===== config.mk =====
export PLATFORM = asap7
export DESIGN_NAME = spi_master
export DESIGN_NICKNAME = d
export VERILOG_FILES = /design/src/rtl/spi_pkg.sv /design/src/rtl/spi_master.sv
export SDC_FILE = /design/constraint.sdc
export NUM_CORES = 1
export LEC_CHECK = 0
export ABC_AREA = 1
export BUFFER_PORTS_ARGS = -buffer_cell BUFx4_ASAP7_75t_R
export CAP_MARGIN = 30
export CORE_ASPECT_RATIO = 0.5
export CORE_UTILIZATION = 40
export CORNER = TC
export CTS_CLUSTER_SIZE = 24
export DETAILED_ROUTE_END_ITERATION = 6
export HOLD_SLACK_MARGIN = 3.0
export PLACE_DENSITY = 0.57
export SYNTH_ARGS = -nofsm -noshare
export SYNTH_HDL_FRONTEND = slang
export SYNTH_SLANG_ARGS = --single-unit

===== constraint.sdc =====
# times in ps, capacitances in fF
create_clock -name clk -period 300 [get_ports clk]
set_input_delay 90 -clock clk [delete_from_list [all_inputs] [get_ports clk]]
set_output_delay 90 -clock clk [all_outputs]
set_load 1 [all_outputs]

===== src/rtl/spi_pkg.sv =====
// Shared SPI frame definitions: opcodes, frame geometry and master FSM states.
package spi_pkg;

   localparam logic [1:0] WR_ADDR = 2'b00;
   localparam logic [1:0] WR_DATA = 2'b01;
   localparam logic [1:0] RD_ADDR = 2'b10;
   localparam logic [1:0] RD_DATA = 2'b11;

   localparam int CMD_CYCLES = 2;
   localparam int WORD_W     = 10;
   localparam int RD_W       = 8;

   typedef enum logic [2:0] {
      S_IDLE,
      S_CMD,
      S_SHIFT,
      S_TURN,
      S_RECV,
      S_GAP
   } state_t;

endpackage


===== src/rtl/spi_master.sv =====
// SPI master sharing clk with the slave: serializes 10-bit command words on
// SS_n/MOSI and captures the 8-bit reply on MISO for read-data frames.
//
//   state   | meaning
//   --------+------------------------------------------------------------
//   S_IDLE  | SS_n high, cmd_ready high, waiting for a command handshake
//   S_CMD   | frame cycles 0-1, MOSI holds the command bit word[9]
//   S_SHIFT | frame cycles 2-11, word shifted out MSB first
//   S_TURN  | read-data turnaround, cycles 12 .. MISO_FIRST-1, MOSI low
//   S_RECV  | MISO sampled MSB first for RD_W cycles
//   S_GAP   | SS_n high for GAP cycles before returning to idle
module spi_master
   import spi_pkg::*;
#(
   parameter int MISO_FIRST = 13,
   parameter int GAP        = 1
) (
   input  logic       clk,
   input  logic       rst,
   input  logic       cmd_valid,
   output logic       cmd_ready,
   input  logic [9:0] cmd_data,
   output logic       rsp_valid,
   output logic [7:0] rsp_data,
   output logic       busy,
   output logic       SS_n,
   output logic       MOSI,
   input  logic       MISO
);

   localparam logic [4:0] CMD_LAST   = 5'(CMD_CYCLES - 1);
   localparam logic [4:0] SHIFT_LAST = 5'(CMD_CYCLES + WORD_W - 1);
   localparam logic [4:0] TURN_LAST  = 5'(MISO_FIRST - 1);
   localparam logic [4:0] RECV_LAST  = 5'(MISO_FIRST + RD_W - 1);
   localparam bit         HAS_TURN   = (MISO_FIRST > CMD_CYCLES + WORD_W);
   localparam int         GAP_W      = (GAP > 1) ? $clog2(GAP) : 1;

   state_t             r_state;
   state_t             w_state_nxt;
   logic [4:0]         r_cnt;
   logic [GAP_W-1:0]   r_gap;
   logic [9:0]         r_tx;
   logic [1:0]         r_op;
   logic [6:0]         r_rx;
   logic               r_rsp_valid;
   logic [7:0]         r_rsp_data;
   logic               w_enter_gap;

   always_comb begin
      w_state_nxt = r_state;
      SS_n        = 1'b1;
      MOSI        = 1'b0;
      unique case (r_state)
         S_IDLE: begin
            if (cmd_valid) w_state_nxt = S_CMD;
         end
         S_CMD: begin
            SS_n = 1'b0;
            MOSI = r_tx[9];
            if (r_cnt == CMD_LAST) w_state_nxt = S_SHIFT;
         end
         S_SHIFT: begin
            SS_n = 1'b0;
            MOSI = r_tx[9];
            if (r_cnt == SHIFT_LAST) begin
               if (r_op == RD_DATA) w_state_nxt = HAS_TURN ? S_TURN : S_RECV;
               else                 w_state_nxt = S_GAP;
            end
         end
         S_TURN: begin
            SS_n = 1'b0;
            if (r_cnt == TURN_LAST) w_state_nxt = S_RECV;
         end
         S_RECV: begin
            SS_n = 1'b0;
            if (r_cnt == RECV_LAST) w_state_nxt = S_GAP;
         end
         S_GAP: begin
            if (r_gap == '0) w_state_nxt = S_IDLE;
         end
         default: w_state_nxt = S_IDLE;
      endcase
   end

   assign w_enter_gap = (w_state_nxt == S_GAP) && (r_state != S_GAP);

   always_ff @(posedge clk) begin
      if (rst) begin
         r_state     <= S_IDLE;
         r_cnt       <= '0;
         r_gap       <= '0;
         r_tx        <= '0;
         r_op        <= '0;
         r_rx        <= '0;
         r_rsp_valid <= 1'b0;
         r_rsp_data  <= '0;
      end else begin
         r_state     <= w_state_nxt;
         r_rsp_valid <= 1'b0;
         unique case (r_state)
            S_IDLE: begin
               r_cnt <= '0;
               if (cmd_valid) begin
                  r_tx <= cmd_data;
                  r_op <= cmd_data[9:8];
               end
            end
            S_SHIFT: begin
               r_cnt <= r_cnt + 5'd1;
               r_tx  <= {r_tx[8:0], 1'b0};
            end
            S_RECV: begin
               r_cnt <= r_cnt + 5'd1;
               r_rx  <= {r_rx[5:0], MISO};
               // Only the completed byte is published; partial shifts stay internal.
               if (r_cnt == RECV_LAST) begin
                  r_rsp_data  <= {r_rx, MISO};
                  r_rsp_valid <= 1'b1;
               end
            end
            S_GAP: begin
               r_cnt <= '0;
            end
            default: begin
               r_cnt <= r_cnt + 5'd1;
            end
         endcase
         if (w_enter_gap)            r_gap <= GAP_W'(GAP - 1);
         else if (r_state == S_GAP)  r_gap <= r_gap - 1'b1;
      end
   end

   assign cmd_ready = (r_state == S_IDLE);
   assign busy      = (r_state != S_IDLE);
   assign rsp_valid = r_rsp_valid;
   assign rsp_data  = r_rsp_data;

endmodule


==> metrics.txt, run 1 <==
Yosys cell types 27; fin crit period 300.2 ps; CP bufs+invs 1; row count 21; status finished with violations; crit path DAT 210 ps; Synth Register Bits 37; VDD IR max 2.734 mV; Final Skew 3.399 ps; Worst slew margin 70.02%; min setup slack post-route -0.2328 ps; port buffer count 26; CP Capture Type output port; Die Ht 7.794 um; Endpoint, Worst Hold r_tx[2]; vias per std cell 5.893; M3 wire len 202 um; Critical Path Start Type flop; post-route ant nets 0; area leader, netlist DFFHQNx1; fmax 3331 MHz; area delta synth->final 19.98%; post-synthesis sequential area ratio 40.17%; via count 1709; hpwl dp 309.7 um; initial DRC count 20; Top-Level Pins 27; final setup fails 1; Final Max Tran Viols 0; Synthesized Nets 222; hold_buf cts 0; Num CTS Buffers 5; CTS tree done; violated checks setup timing; antenna fix cells 0; Hold Vio Cnt, Final 0; M4 WL 26 um; Die Width 13.59 um; largest cells by area after synthesis DFFHQNx1 (40%), AOI21x1 (10%), NAND2x1 (9.1%); Cells after DPL 273; H-tree Lvls 2; design area 32.22 sq um; Slowest-stage cell, CP DFFHQNx2; HP Start cmd_data[2]; Worst R2R Setup Slack 29 ps; Wirelength per Cell 1.514 um; max-cap violations 0; Sink Count 37; Top delay family on crit path flip-flops; final worst-path cycle share 100.1%; crit-path cells NAND2x2, XOR2x2, BUFx6f; top cell type's share of synthesized area 40.17%; Hold Path Cell Cnt 3; Pleak 31.24 nW; Ys Warns 1; share of cells above drive strength 1 35.89%; Syn Area/Cell 0.1291 sq um; Crit path required time 210 ps; total track usage 5.531%; routability cong. 0.5533; largest net degree at the start of global routing 23; r2r startpoint r_state[0]; worst-path maximum fanout 4; core region area 65.52 sq um; Post-Synthesis Cell Area 26.86 sq um; clk root buf BUFx4; nets@finish 261; PwrDens 9148 nW/um^2; clk buf depth 2; Mapped Cells 208; WL M2 195 um; non-filler cells, final 290; WS Path Type flop to output port; actual slew at the worst max-slew pin 95.92 ps; reg2reg path depth 8; HP Class input pin to flop; initial core utilization 40.99%; drt first pass iters 3; DP Area 30.28 sq um; Die Area 105.9 sq um; reg-to-reg endpoint r_tx[0]; Routed WL 439 um; wire length of the first global-routing pass 720 um; DR DRC count 0; vias in the first global route 1649; RSZ-0062 raised after global routing true; Clk Latency, worst-skew pair 55 ps; clk slew on worst S/H paths 23 ps; final global-route overflow total 0; CP peak stage delay 79 ps
timing repair:
action	4_1_cts	5_1_grt
setup buffers	6	3
hold endpoints to repair	0	0
pin swaps	5	1
resized for setup	8	3
endpoints found under the setup margin	4	4
Yosys cell counts:
library cell,n
DFFHQNx1,37
INVx1,37
BUFx2,5
NAND2x2,3
OA211x2,7
AOI211x1,1
OR2x2,1
AND3x1,6
NOR3x1,2
INVx4,2
BUFx5,1
NAND2x1,28
AOI22x1,8
NOR2x2,3
OA21x2,11
NOR2x1,8
INVx2,2
OR3x1,3
OAI21x1,4
NAND3x1,3
AO21x1,2
BUFx12f,1
BUFx6f,1
AND2x2,6
XNOR2x2,1
XOR2x2,1
AOI21x1,24
worst max-delay path by stage:
stage	start	to	slack (ps)	cells after the start
final	r_state[0]	SS_n	-0.2	3
after global routing	r_state[0]	SS_n	-6	3
after CTS	r_state[1]	SS_n	-0.7	4
after detailed placement	r_state[0]	busy	43	4
after global placement	r_state[0]	busy	45	4
after floorplan	r_state[1]	MOSI	11	4
report_power, final:
group	total [mW]	internal (mW)	switching [mW]	leakage, nW
Clock	0.0895	0.0408	0.0487	0.878
Sequential	0.155	0.152	0.00311	8.22
Combinational	0.0504	0.0228	0.0275	22.1
metal layers:
layer,up-vias,share of wire [%],global-route usage [%]
M1,738,-,-
M2,897,44,11.96
M3,53,46,10.57
M4,21,5.9,2.639
M5,0,3.4,2.013
M6,0,0,0
M7,-,0,0
kinds of logic (layout without fill, tap and decap cells):
logic type	after synthesis	count (layout)	synth area share (%)
buf+inv	49	89	10.42
flops	37	37	40.17
xor+xnor	2	2	1.194
simple gates	63	63	23.18
compound gates	57	57	25.03
cells in the final DEF, fill, tap and decap left out, types with 2 or more instances in the layout:
master,n
AOI21x1,24
BUFx6f,4
NAND2x1,28
NOR2x2,3
OR3x1,3
OA21x2,11
NAND2x2,3
INVx4,2
BUFx4f,2
AOI22x1,8
OA211x2,7
AO21x1,2
NAND3x1,3
OAI21x1,4
BUFx4,27
DFFHQNx1,36
AND2x2,6
INVx1,35
AND3x1,6
INVx2,4
NOR2x1,8
BUFx3,13
cell type report:
class / instances / area, sq um
tap: 42 / 1.225
timing repair buffer: 40 / 4.082
clock buffer: 7 / 0.6998
inverter: 41 / 1.939
fill: 331 / 33.30
multi-input combinational: 122 / 13.40
clock inverter: 1 / 0.07290
sequential: 37 / 10.80
worst min-delay path, delay by kind of cell:
| kind | cells | cell delay (ps) |
|---|---|---|
| compound gates | 2 | 19 |
| buf+inv | 1 | 22 |
stage by stage:
step | utilization (%) | hold slack [ps] | power [mW] | setup WS [ps] | TNS [ps]
2_1_floorplan | - | 64.37 | 0.1968 | 11.34 | 0
3_3_place_gp | 46.22 | 66.72 | 0.2061 | 44.51 | 0
3_5_place_dp | 46.22 | 67.10 | 0.2062 | 42.74 | 0
4_1_cts | 48.66 | 59.55 | 0.2961 | -0.7196 | -0.7196
5_1_grt | 49.18 | 58.69 | 0.3042 | -6.341 | -16.30
6_report | 49.18 | 60.56 | 0.2948 | -0.2328 | -0.2328
state kept, by name (all words and copies together), names as in the netlist:
| register | flops |
|---|---|
| rsp_valid | 1 |
| r_tx | 10 |
| r_gap | 1 |
| r_rx | 7 |
| rsp_data | 8 |
| r_cnt | 5 |
| r_state | 3 |
| r_op | 2 |
Note: power is estimated with default switching activity, not from simulation.
==> run 2: changes to the inputs <==
--- a/config.mk
+++ b/config.mk
@@ -6,7 +6,7 @@
 export NUM_CORES = 1
 export LEC_CHECK = 0
 export ABC_AREA = 1
-export BUFFER_PORTS_ARGS = -buffer_cell BUFx4_ASAP7_75t_R
+export BUFFER_PORTS_ARGS = -buffer_cell BUFx2_ASAP7_75t_R
 export CAP_MARGIN = 30
 export CORE_ASPECT_RATIO = 0.5
 export CORE_UTILIZATION = 40
@@ -15,6 +15,7 @@
 export DETAILED_ROUTE_END_ITERATION = 6
 export HOLD_SLACK_MARGIN = 3.0
 export PLACE_DENSITY = 0.57
+export SETUP_SLACK_MARGIN = 40.0
 export SYNTH_ARGS = -nofsm -noshare
 export SYNTH_HDL_FRONTEND = slang
 export SYNTH_SLANG_ARGS = --single-unit
==> run 2 against run 1 <==
The run still ends with setup timing unresolved. Worst setup slack got worse by 5.7 ps. Clock skew decreased by 0.32 ps. Sequential share of layout area decreased by 1.6 points. Power increased by 3.2%. Via count increased by 3.0%. Critical path depth unchanged. Hold slack got worse by 6.0 ps. Routed wire length increased by 4.8%. Critical path type unchanged.
==> metrics.txt, run 2 (synthesis gave the netlist of run 1 again) <==
Tot Pwr 304.1 uW; largest net degree at the start of global routing 23; Crit path required time 210 ps; Top-Level Pins 27; Hold Path Cell Cnt 3; initial core utilization 40.99%; r2r startpoint r_state[0]; HP Start cmd_data[6]; Final Util 51.78%; port buffer count 26; Sink Count 37; share of cells above drive strength 1 43.40%; CP peak stage delay 82 ps; proportion of power drawn by combinational gates 19.4%; RSZ-0062 raised after global routing true; Cells after DPL 271; max-cap violations 0; violated checks setup timing; row count 21; clk root buf BUFx4; Routed WL 460 um; Worst slew margin 70.10%; Power Internal 220.0 uW; total track usage 5.445%; final worst-path cycle share 102.0%; DP Area 29.48 sq um; uppermost routed layer M5; crit path DAT 216 ps; DR DRC count 0; via count 1760; status finished with violations; Final Max Tran Viols 0; nets@finish 278; routability cong. 0.5128; HP Class input pin to flop; area delta synth->final 26.33%; Hold Vio Cnt, Final 0; Slowest-stage cell, CP DFFHQNx2; actual slew at the worst max-slew pin 95.68 ps; Worst R2R Setup Slack 26 ps; Largest Register r_tx; hold slack 54.51 ps; Die Ht 7.794 um; crit-path cells AND3x4, OA21x2, BUFx3; Psw 84.10 uW; M3 wire len 212 um; min setup slack post-route -5.928 ps; VDD IR max 2.877 mV; post-route ant nets 0; M4 WL 26 um; H-tree Lvls 2; CP bufs+invs 1; final setup fails 3; pre-CTS setup slack 34.77 ps; reg-to-reg endpoint rsp_data[5]; clock share of power 29.6%; Die Area 105.9 sq um; Final Skew 3.077 ps; setup TNS -12.18 ps; WL M2 206 um; Flop pwr share 51.0%; vias per std cell 5.733; initial DRC count 25; core region area 65.52 sq um; final global-route overflow total 0; max reg flops 10; clk slew on worst S/H paths 23 ps; hpwl dp 307.1 um; reg2reg path depth 9; Top delay family on crit path flip-flops; CP Capture Type output port; Wirelength per Cell 1.498 um; non-filler cells, final 307; worst-path maximum fanout 5; Pleak 33.92 nW; fin crit period 305.9 ps; CTS tree done; PwrDens 8963 nW/um^2; Clk Latency, worst-skew pair 55 ps; Net Sw Frac 27.66%; Critical Path Start Type flop; Num CTS Buffers 5; fmax 3269 MHz; WS Path Type flop to output port; Die Width 13.59 um; clk buf depth 2; wire length of the first global-routing pass 732 um; most frequent cells in the layout INVx1 (35), DFFHQNx1 (35), BUFx3 (27); vias in the first global route 1724; design area 33.93 sq um; drt first pass iters 3; antenna fix cells 0; Endpoint, Worst Hold r_tx[6]
## run 2: cell types whose count changed in the layout (fill, tap and decap cells not counted), moves of 2 or more
| cell | before | now |
|---|---|---|
| NAND2x1 | 28 | 21 |
| BUFx6f | 4 | 6 |
| BUFx3 | 13 | 27 |
| NAND2x2 | 3 | 10 |
| BUFx4 | 27 | 5 |
| BUFx2 | 1 | 23 |
## run 2: worst max path at each step
stage | cells past startpoint | from | endpoint | slack (ps)
after detailed placement | 4 | r_state[2] | MOSI | 35
final | 3 | r_state[0] | MOSI | -6
after global routing | 3 | r_state[0] | MOSI | -12
after CTS | 4 | r_state[2] | MOSI | -10
after global placement | 4 | r_state[2] | MOSI | 37
after floorplan | 7 | r_state[0] | rsp_data[7] | 40
## run 2: tightest hold or removal path, stage by stage
cell and delay (ps):
BUFx2 16, AOI22x1 9, AOI21x1 10
## run 2: metal layers
metal	track usage [%]	up-vias
M1	-	772
M2	11.79	914
M3	10.73	54
M4	2.371	20
M5	1.804	0
M6	0	0
M7	0	-
## run 2: final cells by class
| type | count | area (sq um) |
|---|---|---|
| Timing Repair inverter | 1 | 0.05832 |
| Inverter | 41 | 1.968 |
| Sequential cell | 37 | 10.82 |
| Multi-Input combinational cell | 122 | 13.98 |
| Clock buffer | 7 | 0.6998 |
| Clock inverter | 1 | 0.07290 |
| Timing Repair Buffer | 56 | 5.103 |
| Fill cell | 330 | 31.59 |
| Tap cell | 42 | 1.225 |
## run 2: power groups by stage
stage / Clock [mW] / Sequential [mW] / Combinational (mW)
floorplan: 0 / 0.161 / 0.0367
global placement: 0 / 0.161 / 0.0421
detailed placement: 0 / 0.161 / 0.0423
CTS: 0.0923 / 0.155 / 0.0466
global route: 0.0963 / 0.155 / 0.0618
finish: 0.0901 / 0.155 / 0.0589
## run 2: repair_timing
item,CTS,global route
cloned,0,2
setup buffers,10,16
hold buffers,0,0
setup endpoints to repair,4,23
resized for setup,6,20
pin swaps,3,14
==> run 3: changes to the inputs <==
--- a/config.mk
+++ b/config.mk
@@ -13,9 +13,11 @@
 export CORNER = TC
 export CTS_CLUSTER_SIZE = 24
 export DETAILED_ROUTE_END_ITERATION = 6
+export GPL_TIMING_DRIVEN = 0
 export HOLD_SLACK_MARGIN = 3.0
 export PLACE_DENSITY = 0.57
 export SETUP_SLACK_MARGIN = 40.0
 export SYNTH_ARGS = -nofsm -noshare
 export SYNTH_HDL_FRONTEND = slang
 export SYNTH_SLANG_ARGS = --single-unit
+export TNS_END_PERCENT = 30
==> run 3 against run 2 <==
The run still ends with setup timing unresolved. Cell area is 0.21% lower. Routed wire length is 4.3% lower. Clock power is 17% higher. Critical path depth is 1 higher. Sequential cell count stayed put. Clock skew is 0.085 ps higher.
==> metrics.txt, run 3 (synthesis gave the netlist of run 1 again) <==
status finished with violations; violated checks setup timing; Psw 83.39 uW; pre-CTS setup slack 17.22 ps; Flop pwr share 48.8%; RSZ-0062 raised after global routing true; most common cell after layout, fill and taps aside INVx1; Largest Register r_tx; Worst slew margin 78.21%; VDD IR max 2.878 mV; port buffer count 25; Hold Vio Cnt, Final 0; drt first pass iters 3; WL M2 199 um; fin crit period 315.9 ps; max reg flops 10; actual slew at the worst max-slew pin 69.72 ps; Critical Path Start Type flop; routability cong. 0.5064; worst-path maximum fanout 4; min setup slack post-route -15.91 ps; row count 21; PwrDens 9361 nW/um^2; largest net degree at the start of global routing 12; hold slack 53.57 ps; total track usage 5.504%; max-cap violations 0; Top-Level Pins 27; clk root buf BUFx4; non-filler cells, final 300; area delta synth->final 26.06%; Die Ht 7.794 um; CTS tree done; Pleak 34.38 nW; setup TNS -26.91 ps; clk buf depth 2; HP Class input pin to flop; Die Width 13.59 um; clk slew on worst S/H paths 23 ps; final setup fails 3; Num CTS Buffers 5; final worst-path cycle share 105.3%; WS Path Type flop to output port; Cells after DPL 275; Power Internal 233.5 uW; fmax 3165 MHz; Die Area 105.9 sq um; final global-route overflow total 0; core region area 65.52 sq um; Clk Latency, worst-skew pair 56 ps; share of cells above drive strength 1 42.25%; DR DRC count 0; post-route ant nets 0; Crit path required time 210 ps; Final Skew 3.161 ps; antenna fix cells 0; clock share of power 33.3%; initial DRC count 32; M3 wire len 195 um; crit path DAT 226 ps; most frequent cells in the layout INVx1 (35), DFFHQNx1 (34), BUFx2 (25); Net Sw Frac 26.31%; via count 1711; H-tree Lvls 2; hpwl dp 312.5 um; Final Max Tran Viols 0; multi-input logic area 13.98 sq um; nets@finish 271; wire length of the first global-routing pass 727 um; M4 WL 29 um; proportion of power drawn by combinational gates 18.0%; Routed WL 440 um; vias in the first global route 1714; # fillers 355; Wirelength per Cell 1.467 um; Sequential Area 10.83 sq um; Sink Count 37; initial core utilization 40.99%; CP Capture Type output port; vias per std cell 5.703
-- run 3: timing repair --
action	CTS	global route
endpoints found under the setup margin	7	17
pin swaps	6	27
setup buffers	10	7
hold buffers	0	0
gates resized for setup	4	24
-- run 3: final timing paths --
kind | from | endpoint | slack [ps] | cells past startpoint
worst max-delay path | r_state[2] | MOSI | -16 | 4
worst min-delay path | cmd_data[1] | r_tx[1] | 54 | 3
worst max register to register | r_state[0] | r_tx[8] | 22 | 9
worst min register to register | r_tx[8] | r_tx[8] | 66 | 2
-- run 3: layout make-up --
type                       count  share of cell area (%)
multi-input combinational    122                   41.30
inverter                      41                   5.857
clock buffer                   8                   2.799
buffer                         8                   3.618
timing repair buffer          42                   10.81
sequential                    37                   32.00
tap                           42                   3.618
-- run 3: routing by layer --
layer  up-vias  part of all wire [%]  GRT usage, %
M1         758                     -             -
M2         883                    45         12.04
M3          49                    44         10.11
M4          21                   6.6         2.830
M5           0                   3.6         2.181
M6           0                     0             0
M7           -                     0             0
-- run 3: critical path, stage by stage (launching register included) --
cell and delay [ps]:
DFFHQNx2 76, AND3x4 36, BUFx12f 17, OA21x2 22, BUFx3 17
-- run 3: power by group through the flow --
stage	clock, mW	combinational, mW	sequential (mW)
after floorplan	0	0.0367	0.161
after global placement	0	0.0452	0.161
after detailed placement	0	0.0453	0.161
after CTS	0.107	0.0502	0.154
after global routing	0.112	0.0596	0.155
final	0.105	0.0569	0.155
-- run 3: metrics by stage --
step / cell area (sq um) / utilization (%) / total power, mW
4_1_cts: 32.06 / 48.93 / 0.3117
3_5_place_dp: 30.18 / 46.06 / 0.2065
6_report: 33.85 / 51.67 / 0.3169
5_1_grt: 33.85 / 51.67 / 0.3266
3_3_place_gp: 30.18 / 46.06 / 0.2064
2_1_floorplan: 27.13 / - / 0.1976
